===== src/rtl/bitty_pkg.sv =====
// Shared definitions for the bitty fetch sequencer: state encoding,
// instruction width and the default halt word.
package bitty_pkg;

  localparam int INSTR_W = 16;
  localparam logic [INSTR_W-1:0] HALT_WORD_DEFAULT = 16'hFFFF;

  typedef enum logic [2:0] {
    ST_IDLE    = 3'd0,
    ST_FETCH   = 3'd1,
    ST_CAPTURE = 3'd2,
    ST_EXEC    = 3'd3,
    ST_NEXT    = 3'd4,
    ST_PAUSE   = 3'd5
  } state_e;

endpackage


===== src/rtl/bitty_fetch_sequencer.sv =====
// Fetches instruction words and hands them one at a time to the bitty control unit.
// Optional single-step pause after every instruction: define BITTY_SINGLE_STEP_EN.
module bitty_fetch_sequencer
  import bitty_pkg::*;
#(
  parameter int                 ADDR_W    = 8,
  parameter logic [INSTR_W-1:0] HALT_WORD = HALT_WORD_DEFAULT
) (
  input  logic               clk,
  input  logic               reset,
  input  logic               start,
  input  logic [ADDR_W-1:0]  start_addr,
  input  logic               halt_req,
`ifdef BITTY_SINGLE_STEP_EN
  input  logic               step,
`endif
  output logic               mem_rd_en,
  output logic [ADDR_W-1:0]  mem_addr,
  input  logic [INSTR_W-1:0] mem_rdata,
  output logic [INSTR_W-1:0] instr,
  output logic               run,
  input  logic               done,
  output logic [ADDR_W-1:0]  pc,
  output logic               busy,
  output logic               halted,
  output logic [15:0]        instr_count
);

  // state | meaning
  // IDLE    | waiting for start; halted tells whether the last run was stopped
  // FETCH   | read strobe to instruction memory at pc
  // CAPTURE | latch read data; halt word returns to IDLE without executing
  // EXEC    | run high, instr stable, wait for done
  // NEXT    | advance pc and count, honour a pending halt
  // PAUSE   | single-step build only: wait for step or halt_req

  state_e              state_q;
  logic [ADDR_W-1:0]   pc_q;
  logic [INSTR_W-1:0]  instr_q;
  logic                run_q;
  logic                rd_en_q;
  logic                halted_q;
  logic                halt_pending_q;
  logic [15:0]         instr_count_q;
  logic [15:0]         instr_count_d;

  assign instr_count_d = (instr_count_q == 16'hFFFF) ? instr_count_q : instr_count_q + 16'd1;

  always_ff @(posedge clk or posedge reset) begin
    if (reset) begin
      state_q        <= ST_IDLE;
      pc_q           <= '0;
      instr_q        <= '0;
      run_q          <= 1'b0;
      rd_en_q        <= 1'b0;
      halted_q       <= 1'b0;
      halt_pending_q <= 1'b0;
      instr_count_q  <= '0;
    end else begin
      rd_en_q <= 1'b0;
      case (state_q)
        ST_IDLE: begin
          if (start) begin
            pc_q           <= start_addr;
            instr_count_q  <= '0;
            halted_q       <= 1'b0;
            halt_pending_q <= 1'b0;
            rd_en_q        <= 1'b1;
            state_q        <= ST_FETCH;
          end
        end
        ST_FETCH: begin
          if (halt_req) halt_pending_q <= 1'b1;
          state_q <= ST_CAPTURE;
        end
        ST_CAPTURE: begin
          instr_q <= mem_rdata;
          if (halt_req) halt_pending_q <= 1'b1;
          if (mem_rdata == HALT_WORD) begin
            halted_q <= 1'b1;
            state_q  <= ST_IDLE;
          end else begin
            run_q   <= 1'b1;
            state_q <= ST_EXEC;
          end
        end
        ST_EXEC: begin
          if (halt_req) halt_pending_q <= 1'b1;
          // run stays high on the done edge so the control unit can return home
          if (done) begin
            run_q   <= 1'b0;
            state_q <= ST_NEXT;
          end
        end
        ST_NEXT: begin
          pc_q          <= pc_q + ADDR_W'(1);
          instr_count_q <= instr_count_d;
          if (halt_pending_q || halt_req) begin
            halted_q       <= 1'b1;
            halt_pending_q <= 1'b0;
            state_q        <= ST_IDLE;
          end else begin
`ifdef BITTY_SINGLE_STEP_EN
            state_q <= ST_PAUSE;
`else
            rd_en_q <= 1'b1;
            state_q <= ST_FETCH;
`endif
          end
        end
`ifdef BITTY_SINGLE_STEP_EN
        ST_PAUSE: begin
          if (halt_req) begin
            halted_q <= 1'b1;
            state_q  <= ST_IDLE;
          end else if (step) begin
            rd_en_q <= 1'b1;
            state_q <= ST_FETCH;
          end
        end
`endif
        default: state_q <= ST_IDLE;
      endcase
    end
  end

  assign mem_rd_en   = rd_en_q;
  assign mem_addr    = pc_q;
  assign pc          = pc_q;
  assign instr       = instr_q;
  assign run         = run_q;
  assign busy        = (state_q != ST_IDLE);
  assign halted      = halted_q;
  assign instr_count = instr_count_q;

endmodule


===== config.mk =====
export PLATFORM = asap7
export DESIGN_NAME = bitty_fetch_sequencer
export DESIGN_NICKNAME = d
export VERILOG_FILES = /design/src/rtl/bitty_pkg.sv /design/src/rtl/bitty_fetch_sequencer.sv
export SDC_FILE = /design/constraint.sdc
export NUM_CORES = 1
export LEC_CHECK = 0
export BUFFER_PORTS_ARGS = -buffer_cell BUFx2_ASAP7_75t_R
export CAP_MARGIN = 40
export CORE_MARGIN = 3
export CORE_UTILIZATION = 45
export CORNER = TC
export CTS_CLUSTER_SIZE = 16
export DETAILED_ROUTE_END_ITERATION = 7
export GPL_TIMING_DRIVEN = 0
export PLACE_DENSITY_LB_ADDON = 0.05
export SETUP_SLACK_MARGIN = 50.0
export SLEW_MARGIN = 15
export SYNTH_ARGS = -nofsm -noshare
export SYNTH_HDL_FRONTEND = slang
export SYNTH_SLANG_ARGS = --single-unit

===== constraint.sdc =====
# times in ps, capacitances in fF
create_clock -name clk -period 590 [get_ports clk]
set_input_delay 29.5 -clock clk [delete_from_list [all_inputs] [get_ports clk]]
set_output_delay 29.5 -clock clk [all_outputs]
set_load 10 [all_outputs]

==> results of run 1 <==
-- metal layers --
layer  vias up  track usage (%)  wire length, um
M4          57            2.558              108
M3         186            9.741              439
M1        1187                -                -
M5           0            2.842               88
M2        1589            9.605              337
M6           0                0                0
M7           -                0                0
-- kinds of logic (layout without fill, tap and decap cells) --
family | after synthesis | after routing | synth area share [%]
buffers and inverters | 72 | 187 | 10.14
AND/OR/NAND/NOR | 70 | 70 | 17.53
AO/OA/AOI/OAI | 81 | 81 | 23.95
other | 1 | 47 | 0.1174
flip-flops | 47 | 47 | 47.83
XOR/XNOR | 1 | 1 | 0.4305
-- cells in the final DEF, fill, tap and decap left out, drive strengths merged --
cell,instances
BUF,133
INV,54
DFFASRHQN,47
TIEHI,47
OA21,26
NAND2,22
AO21,20
OR3,15
AO32,9
OR4,8
OAI21,7
OA211,5
AND3,5
OR2,5
AOI22,4
NOR2,4
AOI21,4
AND4,4
AND2,2
OAI22,2
OR5,2
AND5,2
AO22,1
NOR3,1
AO31,1
XOR2,1
OA31,1
AO221,1
-- per-stage QoR --
step           util (%)  cells  hold slack, ps  cell area (sq um)  total power [mW]
3_3_place_gp      59.91    462           56.90              46.96            0.5157
3_5_place_dp      60.68    464           33.43              47.56            0.5191
5_1_grt           64.04    497         0.09972              50.20            0.5871
2_1_floorplan         -    318           36.53              39.26            0.4483
4_1_cts           63.95    496           1.352              50.13            0.5728
6_report          64.04    497           4.130              50.20            0.5670
-- registers in the layout, summed over array words and instances, names as in the netlist --
register        flops
instr              16
halted              1
mem_addr            8
state_q             3
run                 1
halt_pending_q      1
instr_count        16
mem_rd_en           1
-- power groups by stage --
| stage | Combinational, mW | Clock (mW) | Sequential, mW |
|---|---|---|---|
| after floorplan | 0.291 | 0 | 0.157 |
| final | 0.357 | 0.0523 | 0.157 |
| after detailed placement | 0.358 | 0 | 0.161 |
| after global routing | 0.372 | 0.0554 | 0.160 |
| after CTS | 0.362 | 0.0536 | 0.158 |
| after global placement | 0.355 | 0 | 0.160 |
-- path summary, 6_finish.rpt --
check	start	endpoint	slack, ps
min reg2reg	run	run	57
min	mem_rdata[10]	instr[10]	4
max reg2reg	instr_count[0]	instr_count[15]	278
max in group asynchronous	reset	mem_addr[0]	520
min in group asynchronous	reset	instr[0]	17
max	instr_count[0]	instr_count[15]	278
-- worst max-delay path, delay by kind of cell (launching register included) --
family / cells / cell delay [ps]
flip-flops: 1 / 82
AND/OR/NAND/NOR: 3 / 146
buffers and inverters: 1 / 24
AO/OA/AOI/OAI: 2 / 40
-- layout make-up --
class                           count  area, sq um
Tap cell                           64        1.866
Buffer                             19        1.458
Multi-Input combinational cell    152        15.62
Inverter                           53        2.333
Clock inverter                      1      0.07290
Sequential cell                    47        17.82
Fill cell                         495        28.18
Clock buffer                        7       0.7436
Timing Repair Buffer              107        8.238
Tie cell                           47        2.056
-- cells in the mapped netlist (2+ instances only) --
library cell	n	share of area [%]
NOR2x1	4	0.94
BUFx2	18	3.5
INVx1	53	6.2
AND3x1	5	1.2
AO21x1	20	4.7
AND2x2	2	0.47
OR5x1	2	0.63
OAI21x1	7	2.2
AND4x1	4	1.1
AND5x1	2	0.63
NAND2x1	22	5.2
AO32x1	9	2.8
DFFASRHQNx1	47	48
OR2x2	4	0.94
AOI21x1	4	1.3
OA211x2	5	1.6
OAI22x1	2	0.78
OA21x2	26	7.1
OR3x1	15	3.5
AOI22x1	4	1.6
OR4x1	7	1.9
==> impl_metrics.json, run 1 <==
{
  "switching_share_pct": 52.34,
  "initial_core_util_pct": 47.53,
  "drt_first_iter_violations": 75,
  "grt_pass1_wl_mm": 1.467,
  "core_sq_um": 78.38,
  "maxCapViolations": 0,
  "drc_errors": 0,
  "fin_crit_ps": 311.9,
  "slew_violations": 0,
  "slowest_stage": "DFFASRHQNx1",
  "die-area_sq_um": 228.0,
  "ys_seq_area_share_pct": 47.83,
  "critPathCaptureType": "flop",
  "path_clk_slew_ps": 42,
  "io_buffers": 80,
  "finClkSkew_ps": 5.304,
  "globalplace.congestion": 0.5467,
  "clk_path_buf_depth": 2,
  "cp.required_ps": 628,
  "place_ws_ps": 282.2,
  "io_pins": 81,
  "comb_power_share_pct": 63.0,
  "p_seq_share_pct": 27.8,
  "postCtsSetupBuffers": 0,
  "routed_via_density": 6.074,
  "cts_resized": 0,
  "slowest_delay_ps": 82,
  "cp-start-kind": "flop",
  "hold_depth": 3,
  "p_int_mw": 0.2702,
  "final_min_period_over_clock_period_pct": 52.87,
  "relSlewSlack_pct": 73.51,
  "clock_sinks": 47,
  "die_w_um": 15.10,
  "row_count": 32,
  "crit_top_cell": "OR4x1",
  "setup_violations": 0,
  "nNetsFinal": 461,
  "hpwl_um": 781,
  "worst_slew_pin_slew_ps": 84.78,
  "ys.flop_type": "DFFASRHQNx1",
  "via_count": 3019,
  "hp-class": "primary input to flop",
  "critPathMaxFanout": 9,
  "wire_per_inst_um": 1.960,
  "antenna_cells": 0,
  "p_leak_nw": 35.93,
  "grt_pass1_vias": 2882,
  "postRouteAntennaNets": 0,
  "clock_latency_ps": 57,
  "hold_buffers": 24,
  "path_cells": "OR4x1 > BUFx6f > OR4x1 > OR5x1 > AO21x1 > AOI21x1",
  "dr.pass1.iters": 4,
  "drive_gt1_share_pct": 40.88,
  "setup_ws_ps": 278.1,
  "grt_usage_pct": 5.040,
  "synth_cell_type_count": 31,
  "cts_max_level": 2,
  "pwr-share-clk_pct": 9.2,
  "grt_overflow": 0,
  "critical_path_class": "flop to flop",
  "fp.dieH_um": 15.10,
  "synth_warnings": 1,
  "reg2reg_depth": 6,
  "vdd_drop_max_mv": 2.935,
  "root_buffer": "BUFx2",
  "synth-seq-cells": 47,
  "netlist_area_sq_um": 37.25,
  "status": "completed",
  "rsz0062_at_grt": "no",
  "p_per_area_nw_per_um2": 11300,
  "ys_async_sr_fraction_pct": 100.0,
  "cp.arrival_ps": 350,
  "drt-total-wl_um": 974,
  "hold_viol_final": 0,
  "switchingPower_mw": 0.2968,
  "area_delta_synth_final_pct": 34.75,
  "syn_avg_cell_area_sq_um": 0.1370,
  "syn_inst": 272,
  "cts_tree": "built",
  "fmax_mhz": 3206,
  "grt_max_degree": 24,
  "cts_made_buffers": 5,
  "setup_tns_ps": 0
}
Note: power is estimated with default switching activity, not from simulation.
==> inputs of run 2 (changes only) <==
--- a/config.mk
+++ b/config.mk
@@ -5,6 +5,7 @@
 export SDC_FILE = /design/constraint.sdc
 export NUM_CORES = 1
 export LEC_CHECK = 0
+export ABC_AREA = 1
 export BUFFER_PORTS_ARGS = -buffer_cell BUFx2_ASAP7_75t_R
 export CAP_MARGIN = 40
 export CORE_MARGIN = 3
==> constraint.sdc (replaced) <==
# times in ps, capacitances in fF
create_clock -name clk -period 280 [get_ports clk]
set_input_delay 14 -clock clk [delete_from_list [all_inputs] [get_ports clk]]
set_output_delay 14 -clock clk [all_outputs]
set_load 10 [all_outputs]
==> run 2 against run 1 <==
Effect of this change:
- combinational power rose to 2.7 times the previous value
- cell area rose by 30%
- fmax rose by 23%
- sequential cell count did not move
- wire length rose by 16%
- clock power rose by 110%
- clock skew rose by 2.2 ps
- global-route usage rose by 0.37 points
- sequential power rose by 92%
- register-to-register slack got worse by 250 ps
- worst setup slack got worse by 250 ps
- core utilization rose by 10 points
- critical path type unchanged
- largest cell class is now multi-input gates
- largest power group unchanged
==> impl_metrics.json, run 2 <==
{
  "ys_seq_area_share_pct": 43.55,
  "die-area_sq_um": 241.3,
  "path_cells": "NOR2x2 > NAND2x2 > NOR2x2 > NAND3x2 > OAI21x1 > BUFx6f > BUFx6f > AO21x1",
  "area_delta_synth_final_pct": 58.95,
  "grt_pass1_vias": 3404,
  "hpwl_um": 810.7,
  "syn_inst": 310,
  "synth_cell_type_count": 29,
  "fillCellCount": 448,
  "grt_usage_pct": 5.407,
  "min_to": "state_q[2]",
  "hp-class": "primary input to flop",
  "grt_max_degree": 20,
  "rsz0062_at_grt": "yes",
  "place_area_sq_um": 51.60,
  "synth_commonest_cells": "INVx1, DFFASRHQNx1, NAND2x1",
  "ys_async_sr_fraction_pct": 100.0,
  "core_sq_um": 87.25,
  "clock_sinks": 47,
  "drt_first_iter_violations": 56,
  "io_buffers": 80,
  "worst_slew_pin_slew_ps": 61.91,
  "critical_path_class": "flop to flop",
  "wire_per_inst_um": 1.787,
  "clk_path_buf_depth": 2,
  "wl_m4_um": 157,
  "cp.required_ps": 323,
  "antenna_cells": 0,
  "worstReg2RegStart": "instr_count[0]",
  "cts_tree": "built",
  "final-seq-area_sq_um": 17.82,
  "clock_latency_ps": 60,
  "layout_common_cells": "BUFx2, BUFx3, DFFASRHQNx1, TIEHIx1, INVx1",
  "row_count": 34,
  "cts_max_level": 2,
  "multi_input_comb_area_sq_um": 19.92,
  "cp.arrival_ps": 296,
  "fin_crit_ps": 252.9,
  "critPathMaxFanout": 5,
  "globalplace.congestion": 0.5353,
  "postRouteAntennaNets": 0,
  "fmax_mhz": 3954,
  "cp-start-kind": "flop",
  "finalCoreUtilization_pct": 74.53,
  "cts_made_buffers": 5,
  "relSlewSlack_pct": 80.65,
  "final_area_sq_um": 65.03,
  "synthTopCellsByArea": "DFFASRHQNx1, OAI21x1, NAND2x1",
  "critPathCaptureType": "flop",
  "synth_warnings": 1,
  "nNetsFinal": 594,
  "drt-total-wl_mm": 1.133,
  "worstHoldStart": "done",
  "reg2reg_depth": 8,
  "slew_violations": 0,
  "io_pins": 81,
  "drc_errors": 0,
  "wl_m3_um": 575,
  "busiest_layer": "M3",
  "via_count": 3624,
  "root_buffer": "BUFx2",
  "synthDominantCellAreaShare_pct": 43.55,
  "yosysMostFrequentCell": "INVx1",
  "hold_depth": 4,
  "slowest_delay_ps": 82,
  "gr-usage-m3_pct": 11.42,
  "hold_viol_final": 0,
  "grt_pass1_wl_mm": 1.716,
  "initial_core_util_pct": 46.89,
  "maxCapViolations": 0,
  "r2r-end": "instr_count[2]",
  "path_buf_inv": 2,
  "syn_avg_cell_area_sq_um": 0.1320,
  "drt-m2-wl_um": 357,
  "die_w_um": 15.53,
  "slowest_stage": "DFFASRHQNx1",
  "ys.flop_type": "DFFASRHQNx1",
  "fp.dieH_um": 15.53,
  "dr.pass1.iters": 4,
  "status": "completed",
  "synth-seq-cells": 47,
  "drive_gt1_share_pct": 50.00,
  "path_delay_family": "flip-flops",
  "yosysTopAreaCell": "DFFASRHQNx1",
  "path_clk_slew_ps": 50,
  "finClkSkew_ps": 7.483,
  "netlist_area_sq_um": 40.91,
  "final_min_period_over_clock_period_pct": 90.32,
  "grtUsagem2_pct": 9.708,
  "setup_violations": 0,
  "grt_overflow": 0,
  "p_per_area_nw_per_um2": 21130,
  "p_leak_nw": 57.93,
  "layout_commonest_cell": "BUFx2",
  "vdd_drop_max_mv": 7.640,
  "rrSetupSlack_ps": 27,
  "routed_via_density": 5.716,
  "grt_util_m4_pct": 3.751
}
==> run 2: changes by cell type after synthesis, moves of 7 or more <==
cell,previous run,this run
AND3x1,5,25
OR3x1,15,6
NAND3x1,0,9
AO32x1,9,1
NOR2x1,4,20
NAND2x1,22,31
OR4x1,7,0
OAI21x1,7,24
OA21x2,26,4
==> run 2: metal layers <==
| layer | vias to the layer above | part of all wire [%] |
|---|---|---|
| M1 | 1442 | - |
| M2 | 1920 | 32 |
| M3 | 206 | 51 |
| M4 | 54 | 14 |
| M5 | 2 | 3.7 |
| M6 | 0 | 0 |
| M7 | - | 0 |
==> run 2: repair_timing <==
action	CTS	global route
hold buffers	57	3
hold endpoints to repair	45	3
cloned	1	1
pin swaps	12	17
setup buffers	35	23
setup endpoints to repair	48	57
gates resized for setup	30	62
==> run 2: where the power goes <==
group / switching, mW / internal, mW
Clock: 0.0737 / 0.0386
Sequential: 0.0388 / 0.263
Combinational: 0.594 / 0.366
==> run 2: how the worst max path moves through the flow <==
stage / to / depth (start not counted) / slack (ps) / from
after CTS: instr_count[4] / 8 / 20 / instr_count[0]
after global placement: instr_count[1] / 7 / -19 / instr_count[1]
after global routing: instr_count[4] / 8 / 16 / instr_count[0]
after detailed placement: instr_count[1] / 7 / -21 / instr_count[3]
final: instr_count[2] / 8 / 27 / instr_count[0]
after floorplan: instr_count[1] / 7 / 8 / instr_count[1]
==> run 2: logic make-up (layout without fill, tap and decap cells) <==
kind of cell / Yosys count / after routing / synth area share (%)
buffers and inverters: 79 / 289 / 10.05
xor gates and xnor gates: 3 / 3 / 1.176
other: 1 / 47 / 0.1069
AOI/OAI and AO/OA: 72 / 72 / 19.17
and+or+nand+nor: 108 / 108 / 25.94
DFF: 47 / 47 / 43.55
==> run 2: layout make-up <==
type,count,share of cell area [%]
tie cells,47,3.161
repair buffers,202,26.77
clock inverters,2,0.3587
well taps,68,3.049
flip-flops and latches,47,27.40
clock buffers,6,0.8744
inverters,63,5.067
plain buffers,16,2.691
multi-input cells,183,30.63
==> run 2: worst reg2reg max path, stage delays in order (launching register included) <==
cell,delay (ps)
DFFASRHQNx1,82
NOR2x2,24
NAND2x2,15
NOR2x2,21
NAND3x2,14
OAI21x1,19
BUFx6f,25
BUFx6f,20
AO21x1,18
==> run 2: per-stage QoR <==
step,setup TNS [ps],std cells,setup WS (ps),power [mW],hold WS (ps)
finish,0,634,27.11,1.374,1.422
global route,0,634,16.43,1.422,-0.3396
CTS,0,607,19.65,1.283,0.5546
detailed placement,-184.6,506,-20.71,1.080,30.76
global placement,-155.7,504,-18.67,1.073,40.47
floorplan,0,356,8.011,0.9316,20.19
==> inputs of run 3 (changes only) <==
--- a/config.mk
+++ b/config.mk
@@ -5,7 +5,7 @@
 export SDC_FILE = /design/constraint.sdc
 export NUM_CORES = 1
 export LEC_CHECK = 0
-export ABC_AREA = 1
+export ABC_AREA = 0
 export BUFFER_PORTS_ARGS = -buffer_cell BUFx2_ASAP7_75t_R
 export CAP_MARGIN = 40
 export CORE_MARGIN = 3
@@ -14,7 +14,7 @@
 export CTS_CLUSTER_SIZE = 16
 export DETAILED_ROUTE_END_ITERATION = 7
 export GPL_TIMING_DRIVEN = 0
-export PLACE_DENSITY_LB_ADDON = 0.05
+export PLACE_DENSITY = 0.76
 export SETUP_SLACK_MARGIN = 50.0
 export SLEW_MARGIN = 15
 export SYNTH_ARGS = -nofsm -noshare
==> run 3 against run 2 <==
Effect of this change:
- the run now ends with negative setup slack unresolved
- count of clock-buffer cells in the layout grew 2
- core utilization rose by 1.7 points
- wire length up 1.5%
- hold slack improved by 1.9 ps
- die area decreased by 5.5%
- register-to-register slack lost 38 ps
- critical path type unchanged
- largest power group unchanged
- via count decreased by 2.9%
- combinational power up 4%
==> impl_metrics.json, run 3 (synthesis results as in run 1) <==
{
  "globalplace.congestion": 0.5566,
  "cp.arrival_ps": 331,
  "grt_max_degree": 26,
  "layout_commonest_cell": "BUFx2",
  "power_mw": 1.438,
  "setup_violations": 2,
  "finalCoreUtilization_pct": 76.25,
  "relSlewSlack_pct": 63.44,
  "area_delta_synth_final_pct": 60.43,
  "hpwl_um": 789,
  "core_sq_um": 78.38,
  "cp-start-kind": "flop",
  "rsz0062_at_grt": "yes",
  "fmax_mhz": 3440,
  "finClkSkew_ps": 5.988,
  "multi_input_comb_area_sq_um": 17.20,
  "row_count": 32,
  "fillCellCount": 379,
  "via_count": 3520,
  "slew_violations": 0,
  "die-area_sq_um": 228.0,
  "switchingPower_mw": 0.7055,
  "setup_tns_ps": -17.55,
  "initial_core_util_pct": 47.53,
  "switching_share_pct": 49.08,
  "critical_path_class": "flop to flop",
  "layout_common_cells": "BUFx2, INVx1, DFFASRHQNx1, TIEHIx1, BUFx3",
  "postRouteAntennaNets": 0,
  "dr.pass1.iters": 4,
  "p_seq_share_pct": 23.2,
  "die_w_um": 15.10,
  "routed_via_density": 6.165,
  "fin_crit_ps": 290.7,
  "wire_per_inst_um": 2.014,
  "cts_max_level": 2,
  "wl_m4_um": 134,
  "final-seq-area_sq_um": 17.82,
  "cts_tree": "built",
  "fp.dieH_um": 15.10,
  "violations": "negative setup slack",
  "comb_power_share_pct": 69.6,
  "clk_path_buf_depth": 2,
  "nNetsFinal": 535,
  "pwr-share-clk_pct": 7.3,
  "grt_pass1_wl_mm": 1.744,
  "path_clk_slew_ps": 43,
  "maxCapViolations": 0,
  "cts_made_buffers": 5,
  "io_pins": 81,
  "root_buffer": "BUFx2",
  "setup_ws_ps": -10.73,
  "antenna_cells": 0,
  "place_area_sq_um": 47.88,
  "hold_viol_final": 0,
  "critPathMaxFanout": 3,
  "place_ws_ps": -20.47,
  "grt_usage_pct": 5.969,
  "p_per_area_nw_per_um2": 24050,
  "vdd_drop_max_mv": 8.641,
  "grt_overflow": 0,
  "drt-total-wl_mm": 1.150,
  "grt_pass1_vias": 3319,
  "final_area_sq_um": 59.76,
  "drive_gt1_share_pct": 54.64,
  "p_int_mw": 0.7320,
  "worst_slew_pin_slew_ps": 117.0,
  "clock_sinks": 47,
  "p_leak_nw": 52.17,
  "status": "finished, violations left",
  "drt_first_iter_violations": 121,
  "hp-class": "primary input to flop",
  "drt-m2-wl_um": 372,
  "critPathCaptureType": "flop",
  "drc_errors": 0,
  "wl_m3_um": 568,
  "cp.required_ps": 320,
  "final_min_period_over_clock_period_pct": 103.8,
  "io_buffers": 80,
  "clock_latency_ps": 57
}
==> run 3: cell count changes in the layout (fill, tap and decap cells not counted), moves of 14 or more <==
cell,change
OAI21x1,-17
OA21x2,+22
AND3x1,-18
NAND2x2,+14
BUFx3,-17
INVx2,-15
NAND2x1,-24
==> run 3: stage by stage <==
stage	cells	hold WS, ps
6_report	571	3.366
5_1_grt	571	1.168
4_1_cts	559	2.373
3_5_place_dp	463	41.27
3_3_place_gp	462	41.26
2_1_floorplan	318	21.03
==> run 3: cell type report <==
class | instances | area share, %
Buffer | 19 | 3.781
Clock buffer | 8 | 1.195
Inverter | 53 | 4.074
Multi-Input combinational cell | 153 | 28.79
Sequential cell | 47 | 29.81
Tap cell | 64 | 3.123
Tie cell | 47 | 3.440
Timing Repair Buffer | 180 | 25.79
==> run 3: power by group through the flow <==
stage / Sequential [mW] / Combinational [mW] / Clock, mW
floorplan: 0.333 / 0.631 / 0
global placement: 0.339 / 0.765 / 0
detailed placement: 0.341 / 0.772 / 0
CTS: 0.332 / 0.927 / 0.105
global route: 0.338 / 1.04 / 0.110
finish: 0.333 / 1.00 / 0.104
==> run 3: worst paths after layout <==
kind | startpoint | end | slack, ps | depth (start not counted)
setup / recovery | instr_count[1] | instr_count[15] | -11 | 6
hold / removal | start_addr[5] | mem_addr[5] | 3 | 5
setup reg to reg | instr_count[1] | instr_count[15] | -11 | 6
hold reg to reg | instr_count[11] | instr_count[11] | 61 | 1
max in group asynchronous | reset | instr_count[11] | 189 | 5
min in group asynchronous | reset | instr_count[3] | 10 | 4
==> run 3: critical path, cell delays in order (launching register included) <==
cell,delay [ps]
DFFASRHQNx1,73
OR4x1,45
BUFx6f,21
OR4x1,40
OR5x1,51
AO21x1,31
AOI21x1,13
==> run 3: layer usage <==
metal	share of wire, %	vias up	global-route usage [%]
M1	-	1337	-
M2	32	1882	11.44
M3	49	241	12.44
M4	12	60	2.747
M5	6.5	0	2.371
M6	0	0	0
M7	0	-	0
==> run 3: repair_timing <==
action / in CTS / in global routing
resized for setup: 38 / 25
setup buffers: 37 / 10
setup endpoints to repair: 48 / 54
hold buffers: 48 / 1
pin swaps: 15 / 14
endpoints found under the hold margin: 52 / 1
cloned: 3 / 1
